==> config.mk <==
export PLATFORM = ihp-sg13g2
export DESIGN_NAME = usb_fs_tx
export DESIGN_NICKNAME = d
export VERILOG_FILES = /design/src/rtl/usb_fs_tx.sv
export SDC_FILE = /design/constraint.sdc
export NUM_CORES = 1
export LEC_CHECK = 0
export BUFFER_PORTS_ARGS = -buffer_cell sg13g2_buf_4
export CAP_MARGIN = 20
export CORE_AREA = 20 20 91 94
export DETAILED_ROUTE_END_ITERATION = 8
export DIE_AREA = 0 0 111 114
export GPL_ROUTABILITY_DRIVEN = 0
export PLACE_DENSITY = 0.83
export SYNTH_ARGS = -nofsm -noshare
export SYNTH_HDL_FRONTEND = slang
export SYNTH_SLANG_ARGS = --single-unit
==> constraint.sdc <==
create_clock -name clk48 -period 1.4 [get_ports clk48]
set_input_delay 0.28 -clock clk48 [delete_from_list [all_inputs] [get_ports clk48]]
set_output_delay 0.28 -clock clk48 [all_outputs]
set_load 0.05 [all_outputs]
==> src/rtl/usb_fs_tx.sv <==
// ---------------------------------------------------------------------------
// usb_fs_tx: full-speed (12 Mb/s) USB serial transmitter.
//
// Takes packet bytes over a valid/ready byte interface and drives the D+/D-
// pad values. Each packet is SYNC, then the NRZI-encoded, bit-stuffed payload
// sent LSB first, then EOP (SE0, SE0, J). The design runs from the 48 MHz
// clock, so each USB bit lasts CLKS_PER_BIT clocks. Every output is
// registered.
//
// Parameters:
//   CLKS_PER_BIT : clk48 cycles per USB bit period (must be >= 2)
//   STUFF_LEN    : run of consecutive 1 bits after which a 0 is stuffed
//
// Ports:
//   clk48       in   48 MHz system clock
//   rst_n       in   asynchronous active-low reset
//   tx_data     in   payload byte, sent LSB first
//   tx_valid    in   tx_data/tx_last valid; in IDLE this starts a packet
//   tx_last     in   the current byte is the final byte of the packet
//   tx_ready    out  one-clock load pulse; byte taken on tx_valid && tx_ready
//   usb_tx_dp   out  D+ drive value
//   usb_tx_dn   out  D- drive value
//   usb_tx_oe   out  pad output enable, high for the whole packet incl. EOP
//   tx_busy     out  high from packet start until the last EOP bit ends
//   tx_underrun out  one-clock pulse when a load cycle found tx_valid low
// ---------------------------------------------------------------------------
module usb_fs_tx #(
  parameter int CLKS_PER_BIT = 4,
  parameter int STUFF_LEN    = 6
) (
  input  logic       clk48,
  input  logic       rst_n,
  input  logic [7:0] tx_data,
  input  logic       tx_valid,
  input  logic       tx_last,
  output logic       tx_ready,
  output logic       usb_tx_dp,
  output logic       usb_tx_dn,
  output logic       usb_tx_oe,
  output logic       tx_busy,
  output logic       tx_underrun
);

  localparam int PW = (CLKS_PER_BIT > 1) ? $clog2(CLKS_PER_BIT) : 1;
  localparam int OW = $clog2(STUFF_LEN + 1);
  localparam logic [PW-1:0] PHASE_LAST = PW'(CLKS_PER_BIT - 1);
  localparam logic [PW-1:0] PHASE_PRE  = PW'(CLKS_PER_BIT - 2);
  localparam logic [OW-1:0] ONES_MAX   = OW'(STUFF_LEN);

  typedef enum logic [1:0] {
    ST_IDLE,
    ST_SYNC,
    ST_DATA,
    ST_EOP
  } state_e;

  state_e        state_q, state_d;
  logic [PW-1:0] phase_q, phase_d;
  logic [2:0]    bit_cnt_q, bit_cnt_d;
  logic [7:0]    shift_q, shift_d;
  logic          last_q, last_d;
  logic [OW-1:0] ones_q, ones_d;
  logic [1:0]    eop_cnt_q, eop_cnt_d;
  logic          dp_q, dp_d;
  logic          dn_q, dn_d;
  logic          oe_q, oe_d;
  logic          ready_q, ready_d;
  logic          underrun_q, underrun_d;
  logic          busy_q, busy_d;

  logic          advance;
  logic          stuff_pending;
  logic          load_window;
  logic          emit;
  logic          tx_bit;
  logic          enter_eop;

  // A new bit slot starts on the clock edge that ends the last phase of the
  // current slot. During SYNC/DATA, dp_q is the current J/K level, so it is
  // the NRZI reference for the next bit.
  assign advance       = (state_q != ST_IDLE) && (phase_q == PHASE_LAST);
  assign stuff_pending = (state_q == ST_DATA) && (ones_q == ONES_MAX);

  // The slot on the line is the final bit of SYNC or of a non-last byte, and
  // no stuff bit follows it. The next byte must be loaded at the end of this
  // slot. When a stuff bit is pending, the window moves to the stuff slot,
  // because bit_cnt holds its value through that slot.
  assign load_window = (bit_cnt_q == 3'd7) &&
                       ((state_q == ST_SYNC) ||
                        ((state_q == ST_DATA) && !stuff_pending && !last_q));

  // Next-state and output logic. Each branch only chooses what happens in the
  // next bit slot (emit a bit, load a byte, or enter EOP). The shared tails
  // below then apply the NRZI/stuffing update and the SE0 drive.
  always_comb begin
    state_d    = state_q;
    phase_d    = phase_q;
    bit_cnt_d  = bit_cnt_q;
    shift_d    = shift_q;
    last_d     = last_q;
    ones_d     = ones_q;
    eop_cnt_d  = eop_cnt_q;
    dp_d       = dp_q;
    dn_d       = dn_q;
    oe_d       = oe_q;
    busy_d     = busy_q;
    ready_d    = 1'b0;
    underrun_d = 1'b0;
    emit       = 1'b0;
    tx_bit     = 1'b0;
    enter_eop  = 1'b0;

    if (state_q != ST_IDLE) begin
      phase_d = (phase_q == PHASE_LAST) ? '0 : phase_q + PW'(1);
      // tx_ready is registered, so it is raised one clock ahead. This makes
      // it cover exactly the final clock of the load-window slot.
      ready_d = (phase_q == PHASE_PRE) && load_window;
    end

    unique case (state_q)
      ST_IDLE: begin
        phase_d = '0;
        if (tx_valid) begin
          // First SYNC bit is a 0, so the line toggles J -> K at once.
          state_d   = ST_SYNC;
          busy_d    = 1'b1;
          oe_d      = 1'b1;
          bit_cnt_d = 3'd0;
          ones_d    = '0;
          emit      = 1'b1;
          tx_bit    = 1'b0;
        end
      end

      ST_SYNC: begin
        if (advance && !load_window) begin
          bit_cnt_d = bit_cnt_q + 3'd1;
          emit      = 1'b1;
          tx_bit    = (bit_cnt_q == 3'd6);
        end
      end

      ST_DATA: begin
        if (advance) begin
          if (stuff_pending) begin
            // The stuffed 0 occupies a slot without consuming a data bit.
            emit   = 1'b1;
            tx_bit = 1'b0;
          end else if ((bit_cnt_q == 3'd7) && last_q) begin
            enter_eop = 1'b1;
          end else if (!load_window) begin
            // shift_q[0] is the bit already sent. A stuff slot leaves shift_q
            // unchanged, so shift_q[1] is always the next data bit.
            bit_cnt_d = bit_cnt_q + 3'd1;
            shift_d   = shift_q >> 1;
            emit      = 1'b1;
            tx_bit    = shift_q[1];
          end
        end
      end

      ST_EOP: begin
        if (advance) begin
          if (eop_cnt_q == 2'd2) begin
            state_d   = ST_IDLE;
            oe_d      = 1'b0;
            busy_d    = 1'b0;
            ones_d    = '0;
            dp_d      = 1'b1;
            dn_d      = 1'b0;
            eop_cnt_d = 2'd0;
          end else begin
            eop_cnt_d = eop_cnt_q + 2'd1;
            if (eop_cnt_q == 2'd1) begin
              dp_d = 1'b1;
              dn_d = 1'b0;
            end
          end
        end
      end

      default: begin
        state_d = ST_IDLE;
      end
    endcase

    // Load cycle: take the offered byte, or abort into EOP on underrun.
    if (advance && load_window) begin
      if (tx_valid) begin
        state_d   = ST_DATA;
        shift_d   = tx_data;
        last_d    = tx_last;
        bit_cnt_d = 3'd0;
        emit      = 1'b1;
        tx_bit    = tx_data[0];
      end else begin
        underrun_d = 1'b1;
        enter_eop  = 1'b1;
      end
    end

    if (enter_eop) begin
      state_d   = ST_EOP;
      eop_cnt_d = 2'd0;
      dp_d      = 1'b0;
      dn_d      = 1'b0;
    end

    // NRZI: a 1 holds the line, a 0 toggles J <-> K. The ones counter follows
    // every bit placed on the line, stuffed bits included.
    if (emit) begin
      dp_d   = tx_bit ? dp_q : ~dp_q;
      dn_d   = tx_bit ? dn_q : ~dn_q;
      ones_d = tx_bit ? (ones_q + OW'(1)) : '0;
    end
  end

  // State and output registers. Reset returns to idle J with the pads
  // released, and drops any packet in flight without sending EOP.
  always_ff @(posedge clk48 or negedge rst_n) begin
    if (!rst_n) begin
      state_q    <= ST_IDLE;
      phase_q    <= '0;
      bit_cnt_q  <= 3'd0;
      shift_q    <= 8'h00;
      last_q     <= 1'b0;
      ones_q     <= '0;
      eop_cnt_q  <= 2'd0;
      dp_q       <= 1'b1;
      dn_q       <= 1'b0;
      oe_q       <= 1'b0;
      ready_q    <= 1'b0;
      underrun_q <= 1'b0;
      busy_q     <= 1'b0;
    end else begin
      state_q    <= state_d;
      phase_q    <= phase_d;
      bit_cnt_q  <= bit_cnt_d;
      shift_q    <= shift_d;
      last_q     <= last_d;
      ones_q     <= ones_d;
      eop_cnt_q  <= eop_cnt_d;
      dp_q       <= dp_d;
      dn_q       <= dn_d;
      oe_q       <= oe_d;
      ready_q    <= ready_d;
      underrun_q <= underrun_d;
      busy_q     <= busy_d;
    end
  end

  assign tx_ready    = ready_q;
  assign usb_tx_dp   = dp_q;
  assign usb_tx_dn   = dn_q;
  assign usb_tx_oe   = oe_q;
  assign tx_busy     = busy_q;
  assign tx_underrun = underrun_q;

endmodule
=== Yosys cells after proc, flatten, opt, wreduce, memory -nomap -nowiden ===
Cells that the tools add are included.

* Input bits: 12
* Flip-flop bits (word level): 26
* Output and inout port bits: 6
* Word-level logic and storage cells: 143

* Reduce and logical (&&, ||, !) cells: 28
* Bitwise logic cells: 2
* Equal/unequal tests: 17
* $add $sub $neg: 4
* Mux-type cells: 80

{| class="wikitable"
|+ Operators by type and width
! kind !! number
|-
| 8-bit two-way mux || 7
|-
| 1-bit two-way mux || 41
|-
| 3-bit two-way mux || 13
|-
| 2-bit two-way mux || 13
|-
| 4-bit AND reduction || 3
|-
| 2-bit equality test, second input constant || 5
|-
| 2-bit nonzero test || 5
|-
| 3-bit equality test, second input constant || 3
|-
| 1-bit logical AND || 9
|-
| 3-bit inequality test, second input constant || 3
|-
| 3-bit one-hot mux with 3 select lines || 1
|-
| 3-bit nonzero test || 3
|-
| 2-bit inequality test, second input constant || 4
|-
| 3-bit by 1-bit adder with 3-bit output, second input constant || 2
|-
| 3-bit one-hot mux with 2 select lines || 1
|-
| 2-bit by 1-bit adder with 2-bit output, second input constant || 2
|-
| 2-bit by 1-bit equality test with 1-bit output, second input constant || 2
|-
| 1-bit one-hot mux with 2 select lines || 2
|-
| 2-bit one-hot mux with 2 select lines || 1
|-
| 2-bit AND reduction || 2
|-
| 4-bit nonzero test || 1
|-
| 1-bit zero test || 3
|-
| 1-bit one-hot mux with 3 select lines || 1
|-
| 2-bit zero test || 1
|-
| other kinds (2) || 3
|}

=== Logic depth before layout (Yosys ltp) ===
Gate-level depths: netlist of run 1.

* Depth after elaboration: 16
* Mapped depth: 7
* Mapped depth without buffers: 6

=== Least setup slack after synthesis of run 1 ===
OpenSTA, ideal clock, no wires.

* Kind: reg-to-reg
* Start point: register ones_q[0]
* End point: register dn_q, in the netlist usb_tx_dn
* Setup slack: 0.061 ns
* Stages on the path, launching flop included: 7
* Library setup time: 0.119 ns
* Path buffers: 0
* Arrival time: 1.220 ns
* Cells stage by stage: dfrbpq_1 -> nand3b_1 -> nand3_1 -> a21oi_2 -> a221oi_1 -> mux2_1 -> a21o_1

* Word-level cells in the longest chain between the ends: 16
* Elaborated cells between the ends (all ways): 38
* Those cells by class: eq/ne: 2; mux: 23; reduce/logical: 13

{| class="wikitable"
|+ RTL lines
! element !! RTL line !! source
|-
| from (decl) || 62 || <nowiki>logic [OW-1:0] ones_q, ones_d;</nowiki>
|-
| from (signal assigned) || 241 || <nowiki>ones_q <= ones_d;</nowiki>
|-
| 3-bit equality test (*) || 82 || <nowiki>assign stuff_pending = (state_q == ST_DATA) && (ones_q == ONES_MAX);</nowiki>
|-
| 1-bit logical AND (*) || 82 ||
|-
| 1-bit zero test || 90 || <nowiki>((state_q == ST_DATA) && !stuff_pending && !last_q));</nowiki>
|-
| 1-bit logical AND (2 in a row) || 90 ||
|-
| 1-bit logical OR || 89 || <nowiki>((state_q == ST_SYNC) ||</nowiki>
|-
| 1-bit logical AND || 88 || <nowiki>assign load_window = (bit_cnt_q == 3'd7) &&</nowiki>
|-
| 1-bit two-way mux || 151 || <nowiki>end else if (!load_window) begin</nowiki>
|-
| 1-bit two-way mux || 149 || <nowiki>end else if ((bit_cnt_q == 3'd7) && last_q) begin</nowiki>
|-
| 1-bit two-way mux || 145 || <nowiki>if (stuff_pending) begin</nowiki>
|-
| 1-bit two-way mux || 144 || <nowiki>if (advance) begin</nowiki>
|-
| 1-bit one-hot mux with 3 select lines / 1-bit one-hot mux with 2 select lines (equally long branches) || 120 || <nowiki>unique case (state_q)</nowiki>
|-
| 1-bit two-way mux || 189 || <nowiki>if (tx_valid) begin</nowiki>
|-
| 1-bit two-way mux || 188 || <nowiki>if (advance && load_window) begin</nowiki>
|-
| 2-bit inequality test (no line) (tied with other cells) || - ||
|-
| 4-bit AND reduction (no line) || - ||
|-
| to (signal assigned) || 244 || <nowiki>dn_q <= dn_d;</nowiki>
|-
| to (decl) || 65 || <nowiki>logic dn_q, dn_d;</nowiki>
|}

Mark *: on every way between the ends. The rest lies on a longest branch, timed or not.
A chain may end at the register's enable or synchronous reset.

=== Worst setup path after layout of run 1 ===
* Start point: register bit_cnt_q[2]
* End point: register dp_q, in the netlist usb_tx_dp

* Word-level cells in the longest chain between the ends: 11
* Elaborated cells between the ends (all ways): 36
* Those cells by class: eq/ne: 3; mux: 24; reduce/logical: 9

{| class="wikitable"
|+ RTL lines
! element !! RTL line !! source
|-
| from (decl) || 59 || <nowiki>logic [2:0] bit_cnt_q, bit_cnt_d;</nowiki>
|-
| from (signal assigned) || 238 || <nowiki>bit_cnt_q <= bit_cnt_d;</nowiki>
|-
| 3-bit equality test || 88, 149 ||
|-
| 1-bit logical AND || 88 ||
|-
| 1-bit two-way mux || 151 ||
|-
| 1-bit two-way mux || 149 ||
|-
| 1-bit two-way mux || 145 ||
|-
| 1-bit two-way mux || 144 ||
|-
| 1-bit one-hot mux with 3 select lines / 1-bit one-hot mux with 2 select lines (equally long branches) || 120 ||
|-
| 1-bit two-way mux || 189 ||
|-
| 1-bit two-way mux || 188 ||
|-
| 2-bit inequality test (no line) (tied with other cells) || - ||
|-
| 4-bit AND reduction (no line) || - ||
|-
| to (signal assigned) || 243 || <nowiki>dp_q <= dp_d;</nowiki>
|-
| to (decl) || 64 || <nowiki>logic dp_q, dp_d;</nowiki>
|}

Several ways; a longest one is shown, not always the timed one.

==> impl_metrics.csv, run 1 <==
group,metric,value,unit
outcome,outcome,"completed",
sta,fmax,747.0,MHz
yosys,yosys_warnings,1,
die,tap_cells,0,
power_and_ir_drop,p_leak,133.1,nW
grt,grt.overflow.total,0,
cells_and_area,fill_cells,246,
grt,grt_max_degree,9,
yosys,ys_seq_area_share,48.43,%
worst_setup_path,crit_path_max_fanout,6,
sta,hold_viol,0,
routing,wl,4.573,mm
grt,grt_pass1_wl,7.164,mm
die,die_h,114,um
yosys,syn-num-nets,174,
clock_tree,root_buffer,"buf_4",
yosys,synth_cells,162,
routing,ant_nets,0,
power_and_ir_drop,irDropWorstVdd,6990,uV
clock_tree,clk_pin_slew,0.05,ns
sta,setup_viol,0,
yosys,synth_top_area_share,48.43,%
yosys,synthSimpleGateAreaFrac,26.62,%
sta,maxSlewHeadroom,90.79,%
yosys,ys.flop_type,"dfrbpq_1",
clock_tree,cts_buffer_depth,2,
grt,grt_pass1_vias,1244,
yosys,synth_area_leaders,"dfrbpq_1 (48%), nand2_1 (7.5%), nor2_1 (4.6%)",
sta,worstMarginPinSlew,0.2310,ns
yosys,ys_ff_latch,25,
sta,min_period_over_period,95.62,%
cells_and_area,layout.nets,210,
worst_setup_path,endpoint,"usb_tx_dp",
worst_setup_path,startpoint_type,"register",
yosys,synth_common_cells,"nand2_1 (26), dfrbpq_1 (25), nor2_1 (16)",
cells_and_area,n_antenna_cell,0,
sta,fin_skew,0.005564,ns
yosys,syn_area_per_cell,15.61,um^2
grt,antenna_found_initial,0,
sta,drv_fanout,0,
placement,portBuffers,17,
worst_setup_path,worst_setup_path_end_kind,"register",
yosys,synthMuxAreaShare,2.152,%
yosys,synth.cell_area,2529,um^2
yosys,synthXorXnorAreaFrac,1.722,%
placement,dp_hpwl,3.436,mm
die,die_w,111,um
clock_tree,clock_latency,0.20,ns
sta,hold_slack,0.2399,ns
routing,routedWlPerCell,22.98,um
worst_setup_path,critPathMaxStageDelay,0.24,ns
worst_hold_path,holdCritPathClass,"input pin to register",
worst_setup_path,worst-r2r-cell-count,7,
yosys,synth_area_leader_cell,"dfrbpq_1",
worst_setup_path,cp-startpoint,"bit_cnt_q[2]",
yosys,synth_compound_area_share,16.56,%
sta,final_max_slew_viol_count,0,
power_and_ir_drop,power_density,880.4,nW/um^2
worst_hold_path,holdPathStages,3,
clock_tree,cts_tree,"done",
grt,track_usage,5.206,%
sta,setup_tns,0,ns
die,die-area,12650,um^2
die,initial_core_util,52.68,%
cells_and_area,drive_above_1_share,17.09,%
die,num_rows,18,
sta,rsz0062_at_grt,"yes",
routing,dr.pass1.iters,4,
flow_run,maxCapViolCount,0,
worst_setup_path,path_cells,"and3_1 -> nand4_1 -> a21oi_2 -> a221oi_1 -> buf_2 -> and2_1 -> a22oi_1",
routing,drc,0,
worst_setup_path,crit_slowest_cell,"nand4_1",
cells_and_area,final_area,2947,um^2
die,pin_count,18,
worst_setup_path,reg2reg_from,"bit_cnt_q[2]",
placement,placed_area,2801,um^2
yosys,synth_cell_types,29,
clock_tree,cts_hold_buf,0,
routing,num_vias,1250,
worst_setup_path,worstSetupPathType,"register to register",
worst_setup_path,cp.arrival,1.41,ns
yosys,synth_comb_area_leader,"simple AND/OR/NAND/NOR gates",
sta,fin_crit,1.339,ns
cells_and_area,area_delta_synth_final,16.50,%
clock_tree,cts-htree-levels,2,
yosys,yosysMostFrequentCell,"nand2_1",
clock_tree,numCtsBuffers,5,
clock_tree,cts_sinks,25,
routing,viasPerCell,6.281,
worst_setup_path,reg2reg_setup_slack,0.06,ns
routing,initialDrtViolationCount,92,
worst_setup_path,required,1.47,ns
worst_setup_path,r2r-end,"usb_tx_dp",
die,core-area,4801,um^2
## where the power goes
part           total, mW  switching [mW]  internal, mW
sequential          1.46           0.144          1.32
clock              0.298           0.159         0.138
combinational      0.832           0.487         0.345
total               2.59           0.790          1.80
## area by class of cell
cell class | instances | area [um^2] | share of cell area, %
flip-flops and latches | 25 | 1225 | 41.56
multi-input cells | 124 | 1210 | 41.07
repair buffers | 35 | 384.7 | 13.05
clock buffers | 5 | 72.58 | 2.463
inverters | 7 | 38.10 | 1.293
clock inverters | 3 | 16.33 | 0.5542
## metal layers
metal   wire length (um)  part of all wire (%)  GRT usage, %
Metal4               184                   4.0             0
Metal2              2459                    54         13.68
Metal3              1929                    42         7.978
Metal5                 0                     0             0
## worst min-delay path by stage
| stage | from | to | slack (ns) |
|---|---|---|---|
| CTS | tx_last | last_q | 0.23 |
| finish | tx_last | last_q | 0.24 |
| floorplan | shift_q[2] | shift_q[2] | 0.27 |
| global route | tx_data[7] | shift_q[7] | 0.23 |
| global placement | shift_q[6] | shift_q[6] | 0.28 |
| detailed placement | shift_q[1] | shift_q[1] | 0.28 |
## layout by cell type, fill, tap and decap left out, drive strengths merged
cell / count
buf: 40
nand2: 26
dfrbpq: 25
nor2: 17
o21ai: 12
inv: 10
a22oi: 10
a21oi: 10
nand2b: 7
nand3: 6
a21o: 6
nand4: 4
and2: 3
mux2: 3
and3: 3
nor3: 3
nor2b: 3
or3: 2
xnor2: 2
a221oi: 2
nand3b: 1
or2: 1
or4: 1
nor4: 1
xor2: 1
## registers in the layout, indices dropped and copies added (netlist names)
signal	cells
eop_cnt_q	2
usb_tx_dp	1
bit_cnt_q	3
phase_q	2
tx_underrun	1
shift_q	7
state_q	2
tx_ready	1
ones_q	3
tx_busy	1
usb_tx_dn	1
last_q	1
## stage by stage
stage | setup WS, ns | instances | utilization [%] | power [mW]
floorplan | 0.06075 | 162 | - | 2.079
global placement | 0.1278 | 187 | 58.35 | 2.238
detailed placement | 0.06668 | 187 | 58.35 | 2.269
CTS | 0.04452 | 195 | 60.20 | 2.573
global route | -0.03735 | 199 | 61.38 | 2.732
finish | 0.06133 | 199 | 61.38 | 2.594
## kinds of logic (layout without fill, tap and decap cells)
kind of cell / after synthesis / after routing
xor+xnor: 3 / 3
simple gates: 78 / 78
buf+inv: 13 / 50
flops: 25 / 25
compound gates: 40 / 40
mux: 3 / 3
## critical path, delay by kind of cell, from the launching register on
family / cells / cell delay (ns)
AOI/OAI and AO/OA: 3 / 0.31
buffers and inverters: 1 / 0.13
and+or+nand+nor: 3 / 0.53
DFF: 1 / 0.23
## what timing repair did
item,in CTS,in global routing
setup endpoints to repair,0,13
resized for setup,0,8
setup buffers,0,4
Note: power is estimated with default switching activity, not from simulation.
==> run 2: changes to the inputs <==
BUFFER_PORTS_ARGS = -buffer_cell sg13g2_buf_2   (was -buffer_cell sg13g2_buf_4)
CTS_BUF_LIST = sg13g2_buf_8 sg13g2_buf_16   (was not set)
==> impl_metrics.csv, run 2 (same netlist as run 1, synthesis figures left out) <==
group,metric,value,unit
cells_and_area,layout.nets,212,
cells_and_area,n_antenna_cell,0,
cells_and_area,fill_cells,246,
worst_setup_path,crit_path_max_fanout,5,
sta,setup_viol,0,
clock_tree,cts_buffer_depth,2,
cells_and_area,stdcell_count,201,
routing,dr.pass1.iters,4,
die,tap_cells,0,
die,pin_count,18,
die,die_w,111,um
clock_tree,cts-htree-levels,2,
cells_and_area,multiInputGateArea,1199,um^2
cells_and_area,final_common_cell,"nand2_1",
routing,metal3_length,1.906,mm
placement,placed_area,2716,um^2
cells_and_area,layout_common_cells,"nand2_1 (26), dfrbpq_1 (25), buf_2 (22), nor2_1 (15), buf_1 (15)",
worst_setup_path,required,1.43,ns
worst_hold_path,holdCritPathClass,"register to register",
worst_setup_path,worstSetupPathType,"register to register",
clock_tree,clk_pin_slew,0.03,ns
routing,initialDrtViolationCount,138,
cells_and_area,largest_reg_flops,7,
sta,maxSlewHeadroom,90.36,%
grt,grt_pass1_wl,7.552,mm
cells_and_area,top_register,"shift_q",
placement,portBuffers,17,
routing,wl_metal4,428,um
outcome,outcome,"completed",
placement,dp_hpwl,3.550,mm
worst_setup_path,path_cells,"nand3b_1 -> buf_1 -> buf_1 -> a21oi_1 -> a221oi_1 -> nand2_1 -> nor2b_1 -> a21o_1",
grt,grt.overflow.total,0,
sta,min_period_over_period,96.15,%
sta,hold_viol,0,
sta,drv_fanout,0,
flow_run,maxCapViolCount,0,
clock_tree,numCtsBuffers,5,
cells_and_area,seq_area,1225,um^2
cells_and_area,area_delta_synth_final,14.85,%
grt,track_usage,5.438,%
die,die_h,114,um
routing,drc,0,
die,num_rows,18,
die,core-area,4801,um^2
die,initial_core_util,52.68,%
routing,wl,4.808,mm
sta,fin_crit,1.346,ns
grt,grt_pass1_vias,1265,
worst_setup_path,startpoint_type,"register",
worst_setup_path,cp.arrival,1.37,ns
cells_and_area,largestRegisters,"shift_q x7, bit_cnt_q x3, ones_q x3",
cells_and_area,drive_above_1_share,15.92,%
routing,routedWlPerCell,23.92,um
routing,viasPerCell,6.552,
sta,final_max_slew_viol_count,0,
routing,num_vias,1317,
clock_tree,cts_sinks,25,
routing,metal2Wirelength,2.473,mm
routing,ant_nets,0,
worst_setup_path,critPathMaxStageDelay,0.22,ns
sta,fmax,742.9,MHz
power_and_ir_drop,p_leak,135.4,nW
sta,fin_skew,0.002710,ns
worst_setup_path,cp_common_cell,"buf_1",
clock_tree,cts_tree,"done",
worst_setup_path,crit_slowest_cell,"dfrbpq_1",
power_and_ir_drop,power_density,937.1,nW/um^2
clock_tree,clock_latency,0.14,ns
grt,antenna_found_initial,0,
placement,dp.cells,188,
power_and_ir_drop,irDropWorstVdd,8905,uV
clock_tree,root_buffer,"buf_8",
die,die-area,12650,um^2
grt,grt_max_degree,9,
sta,hold_slack,0.2874,ns
worst_setup_path,reg2reg_setup_slack,0.05,ns
sta,worstMarginPinSlew,0.2416,ns
cells_and_area,final_area,2905,um^2
worst_setup_path,worst_setup_path_end_kind,"register",
==> run 2: cell count changes in the layout (fill, tap and decap cells not counted), sizes merged <==
cell	change
buf	+2
==> run 2: path summary, 6_finish.rpt <==
kind	from	end	cells after the start
worst max register to register	ones_q[0]	ones_q[1]	8
worst min-delay path	shift_q[4]	shift_q[4]	2
worst max-delay path	ones_q[0]	ones_q[1]	8
max in group asynchronous	rst_n	bit_cnt_q[0]	2
worst min register to register	shift_q[4]	shift_q[4]	2
min in group asynchronous	rst_n	shift_q[1]	1
==> run 2: critical path: cells and delay by family (launching register included) <==
family	cells	cell delay, ns
AO/OA/AOI/OAI	3	0.42
AND/OR/NAND/NOR	3	0.39
flip-flops	1	0.22
buffers and inverters	2	0.20
==> run 2: report_power, final <==
group	total [mW]	internal [mW]	switching, mW
registers	1.46	1.32	0.139
clock network	0.450	0.270	0.179
logic	0.809	0.315	0.494
==> run 2: stage by stage <==
step / worst slack (ns) / total power, mW / TNS (ns) / util (%)
2_1_floorplan: 0.06075 / 2.079 / 0 / -
3_3_place_gp: 0.1302 / 2.221 / 0 / 56.58
3_5_place_dp: 0.04444 / 2.262 / 0 / 56.58
4_1_cts: 0.03245 / 2.721 / 0 / 59.37
5_1_grt: -0.02143 / 2.872 / -0.05776 / 60.51
6_report: 0.05384 / 2.722 / 0 / 60.51
==> run 2: area by class of cell <==
class                           count  share of cell area [%]
Clock buffer                        5                   4.060
Multi-Input combinational cell    124                   41.29
Timing Repair Buffer               37                   10.62
Inverter                            7                   1.312
Sequential cell                    25                   42.16
Clock inverter                      3                  0.5621
==> run 2: repair_timing <==
item	in CTS	in global routing
endpoints found under the setup margin	0	13
hold buffers	0	0
setup buffers	0	5
resized for setup	0	7
==> run 2: layer usage <==
layer	global-route usage, %	part of all wire, %
Metal4	0.2752	8.9
Metal3	8.291	40
Metal5	0	0
Metal2	14.07	51
==> run 3: changes to the inputs <==
SETUP_SLACK_MARGIN = 0.1   (was not set)
==> impl_metrics.csv, run 3 (same netlist as run 1, synthesis figures left out) <==
group,metric,value,unit
sta,final_max_slew_viol_count,0,
clock_tree,cts-htree-levels,2,
grt,grt_pass1_wl,7.538,mm
die,pin_count,18,
die,die_w,111,um
power_and_ir_drop,p_leak,126.7,nW
placement,placed_area,2725,um^2
routing,initialDrtViolationCount,102,
cells_and_area,stdcell_count,210,
cells_and_area,layout.nets,221,
sta,worstMarginPinSlew,0.2207,ns
worst_hold_path,holdCritPathClass,"register to register",
die,die-area,12650,um^2
routing,drc,0,
cells_and_area,drive_above_1_share,21.90,%
worst_setup_path,cp.arrival,1.27,ns
worst_setup_path,critPathTopFamily,"simple AND/OR/NAND/NOR gates",
cells_and_area,fill_cells,258,
sta,drv_fanout,0,
power_and_ir_drop,irDropWorstVdd,17220,uV
grt,grt_pass1_vias,1237,
cells_and_area,layout_common_cells,"nand2_1 (25), buf_1 (24), buf_2 (22), dfrbpq_1 (17), nor2_1 (14)",
placement,dp_hpwl,3.568,mm
routing,ant_nets,0,
cells_and_area,area_delta_synth_final,18.58,%
worst_setup_path,crit_path_max_fanout,5,
worst_setup_path,path_cells,"nand3b_1 -> nand3_1 -> buf_1 -> a21o_1 -> nand2_1 -> o21ai_1 -> a22oi_1",
worst_setup_path,worstSetupPathType,"register to register",
grt,grt_max_degree,9,
cells_and_area,top_register,"shift_q",
clock_tree,cts_buffer_depth,2,
worst_setup_path,required,1.42,ns
die,tap_cells,0,
worst_setup_path,worst_setup_path_end_kind,"register",
clock_tree,cts_sinks,25,
flow_run,maxCapViolCount,0,
placement,portBuffers,17,
worst_setup_path,crit_slowest_cell,"dfrbpq_1",
routing,routedWlPerCell,23.35,um
clock_tree,numCtsBuffers,5,
sta,min_period_over_period,88.93,%
die,core-area,4801,um^2
grt,track_usage,5.463,%
clock_tree,clock_latency,0.14,ns
clock_tree,cts_tree,"done",
cells_and_area,final_core_util,62.47,%
die,die_h,114,um
clock_tree,clk_pin_slew,0.03,ns
cells_and_area,largest_reg_flops,7,
routing,dr.pass1.iters,4,
sta,fin_skew,0.002284,ns
sta,rsz0062_at_grt,"no",
worst_setup_path,critPathMaxStageDelay,0.22,ns
sta,setup_tns,0,ns
power_and_ir_drop,power_density,930.7,nW/um^2
sta,fmax,803.2,MHz
sta,hold_viol,0,
worst_setup_path,cp_num_buf_inv,1,
cells_and_area,largestRegisters,"shift_q x7, bit_cnt_q x3, ones_q x3",
sta,maxSlewHeadroom,91.20,%
placement,dp.cells,189,
outcome,outcome,"completed",
cells_and_area,final_area,2999,um^2
die,num_rows,18,
routing,viasPerCell,6.581,
cells_and_area,final_common_cell,"nand2_1",
worst_setup_path,startpoint_type,"register",
cells_and_area,n_antenna_cell,0,
grt,antenna_found_initial,0,
sta,setup_viol,0,
die,initial_core_util,52.68,%
routing,num_vias,1382,
clock_tree,root_buffer,"buf_8",
grt,grt.overflow.total,0,
sta,fin_crit,1.245,ns
routing,wl,4.904,mm
-- run 3: area by class of cell --
| class | instances | area, um^2 | area share [%] |
|---|---|---|---|
| clock buffer | 5 | 117.9 | 3.932 |
| clock inverter | 3 | 16.33 | 0.5445 |
| inverter | 7 | 39.92 | 1.331 |
| multi-input combinational | 124 | 1212 | 40.41 |
| sequential | 25 | 1239 | 41.32 |
| timing repair buffer | 46 | 373.8 | 12.46 |
-- run 3: worst register-to-register path, stage by stage (launching register included) --
cell and delay (ns):
dfrbpq_1 0.22, nand3b_1 0.17, nand3_1 0.11, buf_1 0.12, a21o_1 0.15, nand2_1 0.11
o21ai_1 0.15, a22oi_1 0.09
-- run 3: repair_timing --
action | 4_1_cts | 5_1_grt
cloned | 0 | 0
setup endpoints to repair | 9 | 17
hold buffers | 0 | 0
pin swaps | 2 | 9
gates resized for setup | 0 | 18
setup buffers | 2 | 11
-- run 3: path summary, 6_finish.rpt --
path	slack, ns	from	cells past startpoint	endpoint
max	0.15	ones_q[1]	7	usb_tx_dp
min	0.29	phase_q[0]	1	phase_q[0]
max reg2reg	0.15	ones_q[1]	7	usb_tx_dp
min reg2reg	0.29	phase_q[0]	1	phase_q[0]
max in group asynchronous	0.73	rst_n	2	bit_cnt_q[0]
min in group asynchronous	0.38	rst_n	1	ones_q[2]
-- run 3: metal layers --
layer / up-vias / GRT usage, % / wire [um]
Metal5: - / 0 / 0
Metal4: 0 / 0 / 379
Metal3: 74 / 7.666 / 1984
Metal2: 628 / 15.33 / 2540
Metal1: 680 / - / -
-- run 3: metrics by stage --
stage / power (mW) / setup WS (ns) / hold slack, ns
global route: 2.944 / 0.07100 / 0.3093
global placement: 2.214 / 0.1495 / 0.2793
detailed placement: 2.262 / 0.09612 / 0.2827
floorplan: 2.081 / 0.09755 / 0.2664
CTS: 2.712 / 0.1010 / 0.2901
finish: 2.791 / 0.1550 / 0.2906
-- run 3: where the power goes --
| group | internal [mW] | switching [mW] |
|---|---|---|
| logic | 0.345 | 0.501 |
| registers | 1.34 | 0.157 |
| clock network | 0.270 | 0.174 |
